===== config.mk =====
export PLATFORM = ihp-sg13g2
export DESIGN_NAME = sr_cmd_sequencer
export DESIGN_NICKNAME = d
export VERILOG_FILES = /design/src/rtl/sr_cmd_pkg.sv /design/src/rtl/sr_pulse_timer.sv /design/src/rtl/sr_cmd_sequencer.sv
export SDC_FILE = /design/constraint.sdc
export NUM_CORES = 1
export LEC_CHECK = 0
export BUFFER_PORTS_ARGS = -buffer_cell sg13g2_buf_1
export CAP_MARGIN = 20
export CORE_AREA = 18 18 81 84
export CTS_CLUSTER_SIZE = 6
export DETAILED_ROUTE_END_ITERATION = 8
export DIE_AREA = 0 0 99 102
export SKIP_CTS_REPAIR_TIMING = 1
export SLEW_MARGIN = 40
export SYNTH_ARGS = -nofsm -noshare
export SYNTH_HDL_FRONTEND = slang
export SYNTH_SLANG_ARGS = --single-unit

===== constraint.sdc =====
create_clock -name clk -period 0.8 [get_ports clk]
set_input_delay 0.12 -clock clk [delete_from_list [all_inputs] [get_ports clk]]
set_output_delay 0.12 -clock clk [all_outputs]
set_load 0.01 [all_outputs]

===== src/rtl/sr_cmd_pkg.sv =====
// Shared encodings for the SR command sequencer: command ops, FSM states,
// and the helper that sizes the shared phase counter.
package sr_cmd_pkg;

  localparam logic [1:0] OP_NOP    = 2'b00;
  localparam logic [1:0] OP_SET    = 2'b01;
  localparam logic [1:0] OP_RESET  = 2'b10;
  localparam logic [1:0] OP_TOGGLE = 2'b11;

  typedef enum logic [1:0] {
    ST_IDLE  = 2'd0,
    ST_DRIVE = 2'd1,
    ST_GAP   = 2'd2
  } state_e;

  // The counter must hold PULSE_W-1 and GAP_W-1; a floor of 2 keeps it at least 1 bit wide.
  function automatic int calc_cnt_w(input int pulse_w, input int gap_w);
    int m;
    m = 2;
    if (pulse_w > m) m = pulse_w;
    if (gap_w > m) m = gap_w;
    return $clog2(m);
  endfunction

endpackage


===== src/rtl/sr_pulse_timer.sv =====
// Loadable down-counter shared by the DRIVE and GAP phases of the sequencer.
// Load wins over enable; the count holds at zero.
module sr_pulse_timer #(
  parameter int W = 2
) (
  input  logic         clk_i,
  input  logic         rst_i,
  input  logic         load_i,
  input  logic [W-1:0] load_val_i,
  input  logic         en_i,
  output logic         zero_o
);

  logic [W-1:0] cnt_q;

  always_ff @(posedge clk_i or posedge rst_i) begin
    if (rst_i) begin
      cnt_q <= '0;
    end else if (load_i) begin
      cnt_q <= load_val_i;
    end else if (en_i && (cnt_q != '0)) begin
      cnt_q <= cnt_q - 1'b1;
    end
  end

  assign zero_o = (cnt_q == '0);

endmodule


===== src/rtl/sr_cmd_sequencer.sv =====
// Command stage for the JK-based SR flip-flop: turns set/reset/toggle/nop commands
// into timed, mutually exclusive s/r pulses. Optional drive counter: SR_CMD_STATS_EN.
module sr_cmd_sequencer
  import sr_cmd_pkg::*;
#(
  parameter int PULSE_W = 1,
  parameter int GAP_W   = 2
) (
  input  logic       clk,
  input  logic       rst,
  input  logic       cmd_valid,
  input  logic [1:0] cmd_op,
  output logic       cmd_ready,
  output logic       s,
  output logic       r,
  output logic       q_shadow,
`ifdef SR_CMD_STATS_EN
  output logic [7:0] drive_cnt,
`endif
  output logic       busy
);

  localparam int CNT_W = calc_cnt_w(PULSE_W, GAP_W);
  localparam logic [CNT_W-1:0] PULSE_LD = CNT_W'(PULSE_W - 1);
  localparam logic [CNT_W-1:0] GAP_LD   = (GAP_W > 0) ? CNT_W'(GAP_W - 1) : '0;

  state_e           state_q;
  logic             s_q;
  logic             r_q;
  logic             shadow_q;
  logic             tgt_q;
  logic             start;
  logic             set_sel;
  logic             tmr_load;
  logic [CNT_W-1:0] tmr_val;
  logic             tmr_en;
  logic             tmr_zero;

  assign cmd_ready = (state_q == ST_IDLE) && !rst;
  assign start     = cmd_valid && cmd_ready && (cmd_op != OP_NOP);
  // Toggle resolves against the shadow so the flip-flop never sees s=r=1.
  assign set_sel   = (cmd_op == OP_SET) || ((cmd_op == OP_TOGGLE) && !shadow_q);

  always_comb begin
    tmr_load = 1'b0;
    tmr_val  = '0;
    tmr_en   = 1'b0;
    unique case (state_q)
      ST_IDLE: begin
        if (start) begin
          tmr_load = 1'b1;
          tmr_val  = PULSE_LD;
        end
      end
      ST_DRIVE: begin
        if (tmr_zero) begin
          if (GAP_W > 0) begin
            tmr_load = 1'b1;
            tmr_val  = GAP_LD;
          end
        end else begin
          tmr_en = 1'b1;
        end
      end
      ST_GAP:  tmr_en = 1'b1;
      default: ;
    endcase
  end

  sr_pulse_timer #(.W(CNT_W)) u_timer (
    .clk_i      (clk),
    .rst_i      (rst),
    .load_i     (tmr_load),
    .load_val_i (tmr_val),
    .en_i       (tmr_en),
    .zero_o     (tmr_zero)
  );

  always_ff @(posedge clk or posedge rst) begin
    if (rst) begin
      state_q  <= ST_IDLE;
      s_q      <= 1'b0;
      r_q      <= 1'b0;
      shadow_q <= 1'b0;
      tgt_q    <= 1'b0;
    end else begin
      unique case (state_q)
        ST_IDLE: begin
          if (start) begin
            state_q <= ST_DRIVE;
            s_q     <= set_sel;
            r_q     <= !set_sel;
            tgt_q   <= set_sel;
          end
        end
        ST_DRIVE: begin
          if (tmr_zero) begin
            s_q      <= 1'b0;
            r_q      <= 1'b0;
            shadow_q <= tgt_q;
            state_q  <= (GAP_W > 0) ? ST_GAP : ST_IDLE;
          end
        end
        ST_GAP: begin
          if (tmr_zero) state_q <= ST_IDLE;
        end
        default: state_q <= ST_IDLE;
      endcase
    end
  end

  assign s        = s_q;
  assign r        = r_q;
  assign q_shadow = shadow_q;
  assign busy     = (state_q != ST_IDLE);

`ifdef SR_CMD_STATS_EN
  logic [7:0] drive_cnt_q;
  logic [7:0] drive_cnt_d;

  always_comb begin
    drive_cnt_d = drive_cnt_q;
    if (start && (drive_cnt_q != 8'hFF)) drive_cnt_d = drive_cnt_q + 8'd1;
  end

  always_ff @(posedge clk or posedge rst) begin
    if (rst) drive_cnt_q <= 8'h00;
    else     drive_cnt_q <= drive_cnt_d;
  end

  assign drive_cnt = drive_cnt_q;
`endif

endmodule

# Word level (Yosys, flattened, before mapping)
# Cells that the tools add are included.
totals:
  register_bits: 7
  inputBits: 5
classes:
  add_sub_neg: 1
  eq_ne: 7
  mux: 17
  n_bitwise: 1
  n_reduce_logical: 18
ops:
  columns: ["operator", "n"]
  rows:
  - ["$mux 1", 9]
  - ["$pmux 1 s2", 4]
  - ["$reduce_bool 2->1", 4]
  - ["$mux 2", 3]
  - ["$ne 2x2->1 const B", 3]
  - ["$pmux 2 s3", 1]
  - ["$reduce_and 3->1", 2]
  - ["$logic_and 1x1->1", 5]
  - ["$eq 2x1->1 const B", 2]
  - ["$eq 2x2->1 const B", 2]
  - ["$reduce_and 2->1", 2]
  - ["$logic_not 1->1", 3]
  - ["$logic_not 2->1", 1]
  - ["$logic_or 1x1->1", 1]
  - ["$not 1->1", 1]
  - ["$sub 1x1->1 const B", 1]

# Longest topological paths before layout
# Gate-level depths: netlist of the first run.
depth:
  word_depth: 7
  ltp_mapped: 3

# Cells and area by module
# From an unflattened synthesis of the first run, not the netlist that was laid out.
unflattened:
  cells_unflattened: 39
  hier_area_um2: 620.5
modules_own_cells:
  columns: ["mod", "instances", "cells_each", "area_per_inst_um2"]
  rows:
  - ["sr_cmd_sequencer", 1, 33, 535.2]
  - ["sr_pulse_timer", 1, 6, 85.3]

# Least setup slack after synthesis of the first run
# No wires, ideal clock.
synth_timing:
  kind: "flip-flop to flip-flop"
  startpoint: "register state_q[1]"
  endpoint: "register r_q, in the netlist r"
  setup_ns: 0.122
  t_arrival_ns: 0.688
  required_ns: 0.678
  path_slack_ns: -0.010
  stages_incl_launch_ff: 4
  n_path_buf: 0
  path_cell_list: "dfrbpq_1 or2_1 nor3_2 mux2_1"
synth_between:
  elab_chain_cells: 6
synth_lines:
  columns: ["item", "line", "rtl"]
  rows:
  - ["start, declared", "sr_cmd_sequencer.sv:27", "state_e state_q;"]
  - ["start signal, assigned", "sr_cmd_sequencer.sv:101", "state_q <= (GAP_W > 0) ? ST_GAP : ST_IDLE;"]
  - ["$logic_not 2->1", "sr_cmd_sequencer.sv:39, sr_cmd_sequencer.sv:87", null]
  - ["$logic_and 1x1->1", "sr_cmd_sequencer.sv:39", "assign cmd_ready = (state_q == ST_IDLE) && !rst;"]
  - ["$logic_and 1x1->1 (2 in series)", "sr_cmd_sequencer.sv:40", "assign start = cmd_valid && cmd_ready && (cmd_op != OP_NOP);"]
  - ["$ne 2x2->1 (no line)", null, null]
  - ["$reduce_and 3->1 (no line)", null, null]
  - ["end signal, assigned", "sr_cmd_sequencer.sv:92", "r_q <= !set_sel;"]
  - ["end, declared", "sr_cmd_sequencer.sv:29", "logic r_q;"]
# Parallel ways exist; a longest one is shown, timed or not.
# A chain may end at the register's enable or synchronous reset.

# Final worst setup path of the first run
layout_timing:
  startpoint: "register state_q[0]"
  endpoint: "register state_q[0]"
layout_between:
  elab_chain_cells: 6
layout_lines:
  columns: ["item", "line"]
  rows:
  - ["$logic_not 2->1", "sr_cmd_sequencer.sv:39, sr_cmd_sequencer.sv:87"]
  - ["$logic_and 1x1->1", "sr_cmd_sequencer.sv:39"]
  - ["$logic_and 1x1->1 (2 in series)", "sr_cmd_sequencer.sv:40"]
  - ["$ne 2x2->1 (no line)", null]
  - ["$reduce_and 3->1 (no line)", null]
# Parallel ways exist; a longest one is shown, timed or not.

==> results of run 1 <==
registers in the layout, indices dropped and copies added, names as in the netlist:
signal / count
state_q: 2
q_shadow: 1
r: 1
s: 1
tgt_q: 1
u_timer.cnt_q: 1
cell usage in the layout (no fill, tap or decap):
cell type,instances
buf_1,15
o21ai_1,6
inv_1,5
dfrbpq_1,5
buf_2,4
nand2_1,2
mux2_1,2
a21oi_1,2
nor3_2,2
nand2b_1,2
dfrbpq_2,2
nor2b_2,1
or2_1,1
nand4_1,1
xnor2_1,1
nand3_1,1
nor2b_1,1
a21o_1,1
metal layers:
metal | GRT usage [%] | vias up | wire length (um)
Metal5 | 0 | - | 0
Metal4 | 0 | 0 | 0
Metal3 | 3.46 | 0 | 585
Metal2 | 3.81 | 120 | 487
Metal1 | - | 162 | -
critical path: stages, from the launching register on:
cell and delay, ns:
dfrbpq_2 0.21, or2_1 0.12, nor3_2 0.12, buf_2 0.12, a21o_1 0.07
metrics by stage:
stage | instances | setup TNS, ns
6_report | 54 | 0
5_1_grt | 54 | -0.0138
4_1_cts | 49 | -0.0308
3_5_place_dp | 45 | 0
3_3_place_gp | 45 | 0
2_1_floorplan | 34 | -0.000938
layout make-up:
| class | instances | area (um^2) | share of cell area, % |
|---|---|---|---|
| Sequential cell | 7 | 347 | 44.9 |
| Multi-Input combinational cell | 23 | 252 | 32.7 |
| Timing Repair Buffer | 16 | 118 | 15.3 |
| Clock buffer | 3 | 27.2 | 3.53 |
| Inverter | 4 | 21.8 | 2.82 |
| Clock inverter | 1 | 5.44 | 0.706 |
power by group through the flow:
stage	clock, mW	combinational (mW)	sequential, mW
global placement	0	0.314	0.762
CTS	0.159	0.313	0.761
detailed placement	0	0.312	0.768
floorplan	0	0.196	0.760
finish	0.153	0.357	0.751
global route	0.182	0.417	0.771
worst max-delay path by stage:
stage | from | to | slack, ns | cells past startpoint
6_report | state_q[0] | state_q[0] | 0.04 | 4
5_1_grt | state_q[0] | s | -0.005 | 4
4_1_cts | state_q[1] | cmd_ready | -0.03 | 3
3_5_place_dp | state_q[0] | state_q[0] | 0.01 | 4
3_3_place_gp | state_q[0] | q_shadow | 0.02 | 3
2_1_floorplan | state_q[0] | r | -0.0009 | 3
cell families after synthesis:
kind of cell    count (synthesis)
simple gates                   11
compound gates                  9
flops                           7
buf+inv                         4
mux                             2
xor+xnor                        1
==> results.py, run 1 <==
metrics = {
    "power_and_ir_drop": {
        "leakage_nw": 204,
        "ir_worst_vdd_mv": 2.35,
        "switching_share_pct": 25.0,
        "combPwrFrac_pct": 28.3,
        "power_frac_clock_pct": 12.1,
        "total_power_mw": 1.26,
        "p_sw_mw": 0.316,
        "power_density_nw_per_um2": 1640,
        "intPower_mw": 0.945,
        "seq_power_share_pct": 59.6,
    },
    "timing": {
        "rsz0062_at_grt": "yes",
        "setup_ws_ns": 0.0417,
        "finalCritPeriodShare_pct": 94.8,
        "hold_viol": 0,
        "drv_fanout": 0,
        "tightestPinTransition_ns": 0.189,
        "fmax_mhz": 1320,
        "finalCriticalPeriod_ns": 0.758,
        "fin_hold_ws_ns": 0.182,
        "finalSetupViolCount": 0,
        "drv_slew": 0,
        "relSlewSlack_pct": 92.5,
        "fin_worst_skew_ns": 0.000957,
    },
    "logic_synthesis": {
        "synth-seq-cells": 7,
        "ys_seq_area_share_pct": 56.6,
        "yosysTopAreaCellShare_pct": 56.6,
        "synth_xor_area_share_pct": 2.40,
        "synth_comb_area_leader": "simple AND/OR/NAND/NOR gates",
        "synthTopCellsByCount": "dfrbpq_1 (7), o21ai_1 (6), inv_1 (4)",
        "synth_cells": 34,
        "syn_nets": 39,
        "synth_compound_area_share_pct": 14.1,
        "synthFlopType": "dfrbpq_1",
        "yosysTopAreaCell": "dfrbpq_1",
        "synth_mux_area_share_pct": 5.99,
        "syn-cell-area_um2": 606,
        "ys_types": 15,
        "postSynthAreaPerCell_um2": 17.8,
        "synth-simple-area-share_pct": 17.4,
        "yosys.cell_count.top_type": "dfrbpq_1",
        "synthTopCellsByArea": "dfrbpq_1 (57%), o21ai_1 (9.0%), mux2_1 (6.0%), inv_1 (3.6%), a21oi_1 (3.0%)",
        "ys_warn_count": 1,
    },
    "flow_run": {
        "cap_violations": 0,
    },
    "cells_and_area": {
        "post-route-util_pct": 19.2,
        "final_cell_area_um2": 771,
        "final_nets": 60,
        "drive_gt1_share_pct": 16.7,
        "fillers": 296,
        "syn2layout_area_growth_pct": 27.2,
        "diodes": 0,
    },
    "route": {
        "drc": 0,
        "first_iter_violations": 14,
        "wirelength_um": 1070,
        "wl_per_cell_um": 19.9,
        "firstDrtPassIters": 4,
        "ant_nets": 0,
        "vias": 282,
        "routed_via_density": 5.22,
    },
    "clocking": {
        "clock_latency_ns": 0.15,
        "cts_tree": "built",
        "cts_sinks": 7,
        "clk_path_buf_depth": 2,
        "clk_pin_slew_ns": 0.04,
        "cts_inserted_buffers": 3,
        "cts_htree_levels": 1,
        "cts_root_buf": "buf_2",
    },
    "floorplan": {
        "num_rows": 17,
        "ios": 10,
        "initial_core_util_pct": 15.1,
        "dieHeight_um": 102,
        "coreArea_um2": 4010,
        "nWellTaps": 0,
        "die_w_um": 99,
        "die_area_um2": 10100,
    },
    "grt": {
        "grt_first_pass_wirelength_um": 1830,
        "grt_pass1_vias": 315,
        "grtUsageTotal_pct": 1.81,
        "grt_antenna_before_repair": 0,
        "grt_max_degree": 8,
        "grt_overflow": 0,
    },
    "hold_path": {
        "holdCritStartpoint": "cmd_valid",
        "hold_depth": 3,
        "hold_path_class": "input pin to register",
        "holdPathEnd": "tgt_q",
    },
    "worst_setup_path": {
        "rr_endpoint": "state_q[0]",
        "cp.arrival_ns": 0.79,
        "setup.worst_path.class": "register to register",
        "critPathRequiredTime_ns": 0.84,
        "r2r-start": "state_q[0]",
        "start_kind": "register",
        "crit_path_end_kind": "register",
        "path_max_fanout": 6,
        "rr_worst_depth": 4,
        "r2r_slack_ns": 0.04,
    },
    "placed_design": {
        "place_congestion": 0.528,
        "place_ws_ns": 0.0117,
        "port_buffers": 9,
        "place_area_um2": 689,
        "dp_hpwl_um": 875,
    },
    "run_status": {
        "status": "complete, no violations",
    },
}
Note: power is estimated with default switching activity, not from simulation.
==> inputs of run 2 (changes only) <==
- REMOVE_ABC_BUFFERS: not set -> 1
==> results.py, run 2 (synthesized netlist as in run 1, its figures left out) <==
metrics = {
    "timing": {
        "drv_fanout": 0,
        "hold_viol": 0,
        "finalCriticalPeriod_ns": 0.748,
        "rsz0062_at_grt": "yes",
        "drv_slew": 0,
        "finalSetupViolCount": 0,
        "fmax_mhz": 1340,
        "relSlewSlack_pct": 92.5,
        "finalCritPeriodShare_pct": 93.5,
        "setup_ws_ns": 0.0521,
        "fin_setup_tns_ns": 0,
        "tightestPinTransition_ns": 0.188,
        "fin_worst_skew_ns": 0.000335,
    },
    "hold_path": {
        "hold_path_class": "input pin to register",
    },
    "grt": {
        "grt_pass1_vias": 320,
        "grt_overflow": 0,
        "grt_antenna_before_repair": 0,
        "grtUsageTotal_pct": 1.90,
        "grt_first_pass_wirelength_um": 1950,
        "grt_max_degree": 8,
    },
    "worst_setup_path": {
        "start_kind": "register",
        "path_max_fanout": 5,
        "cp.arrival_ns": 0.78,
        "critPathRequiredTime_ns": 0.83,
        "setup.worst_path.class": "register to register",
        "crit_path_end_kind": "register",
    },
    "power_and_ir_drop": {
        "ir_worst_vdd_mv": 5.64,
        "total_power_mw": 1.26,
        "leakage_nw": 201,
        "power_density_nw_per_um2": 1640,
    },
    "cells_and_area": {
        "diodes": 0,
        "final_cell_mix": "buf_1 (13), o21ai_1 (6), inv_1 (5), buf_2 (5), dfrbpq_1 (5)",
        "syn2layout_area_growth_pct": 26.3,
        "largest_reg_flops": 2,
        "regMostFlops": "state_q",
        "fillers": 307,
        "layout.cells.non_filler": 53,
        "final_nets": 59,
        "drive_gt1_share_pct": 18.9,
        "layout_commonest_cell": "buf_1",
    },
    "floorplan": {
        "nWellTaps": 0,
        "die_w_um": 99,
        "initial_core_util_pct": 15.1,
        "num_rows": 17,
        "die_area_um2": 10100,
        "dieHeight_um": 102,
        "coreArea_um2": 4010,
        "ios": 10,
    },
    "placed_design": {
        "port_buffers": 9,
        "place_ws_ns": 0.00328,
        "dp_hpwl_um": 926,
        "dp.cells": 47,
        "place_congestion": 0.527,
    },
    "flow_run": {
        "cap_violations": 0,
    },
    "route": {
        "routed_via_density": 5.30,
        "wl_per_cell_um": 21.2,
        "vias": 281,
        "first_iter_violations": 21,
        "firstDrtPassIters": 2,
        "ant_nets": 0,
        "drc": 0,
        "wirelength_um": 1130,
    },
    "clocking": {
        "clk_path_buf_depth": 2,
        "cts_inserted_buffers": 3,
        "cts_htree_levels": 1,
        "cts_sinks": 7,
        "cts_root_buf": "buf_2",
        "cts_tree": "built",
        "clk_pin_slew_ns": 0.05,
        "clock_latency_ns": 0.15,
    },
    "run_status": {
        "status": "complete, no violations",
    },
}
==> run 2: worst paths after layout <==
| check | startpoint | end | slack, ns | cells after the start |
|---|---|---|---|---|
| worst max register to register | state_q[0] | state_q[0] | 0.05 | 4 |
| worst min register to register | tgt_q | tgt_q | 0.31 | 2 |
| worst max-delay path | state_q[0] | state_q[0] | 0.05 | 4 |
| max in group asynchronous | rst | q_shadow | 0.40 | 2 |
| worst min-delay path | cmd_valid | tgt_q | 0.18 | 3 |
| min in group asynchronous | rst | state_q[0] | 0.38 | 2 |
==> run 2: area by class of cell <==
class                   count  area (um^2)  share of cell area, %
repair buffers             15          112                   14.7
inverters                   4         21.8                   2.84
clock buffers               3         27.2                   3.55
clock inverters             1         5.44                  0.711
multi-input cells          23          252                   32.9
flip-flops and latches      7          347                   45.3
==> run 2: per-layer routing <==
metal   GRT usage, %  wire length, um  up-vias
Metal5             0                0        -
Metal4             0                0        0
Metal3          3.46              607        0
Metal2          4.18              518      123
Metal1             -                -      158
==> run 2: per-stage QoR <==
stage | cell area, um^2 | util (%) | hold WS (ns)
2_1_floorplan | 606 | - | 0.233
6_report | 766 | 19.1 | 0.180
3_3_place_gp | 700 | 17.5 | 0.304
4_1_cts | 733 | 18.3 | 0.170
5_1_grt | 766 | 19.1 | 0.196
3_5_place_dp | 700 | 17.5 | 0.293
==> run 2: report_power, final <==
group / total (mW) / internal [mW] / switching, mW
Combinational: 0.357 / 0.184 / 0.174
Clock: 0.157 / 0.0777 / 0.0788
Sequential: 0.744 / 0.679 / 0.0652
Total: 1.26 / 0.940 / 0.318
==> run 2: critical path: stages (launching register included) <==
cell	delay [ns]
dfrbpq_2	0.21
or2_1	0.13
nor3_2	0.10
buf_2	0.12
a21o_1	0.07
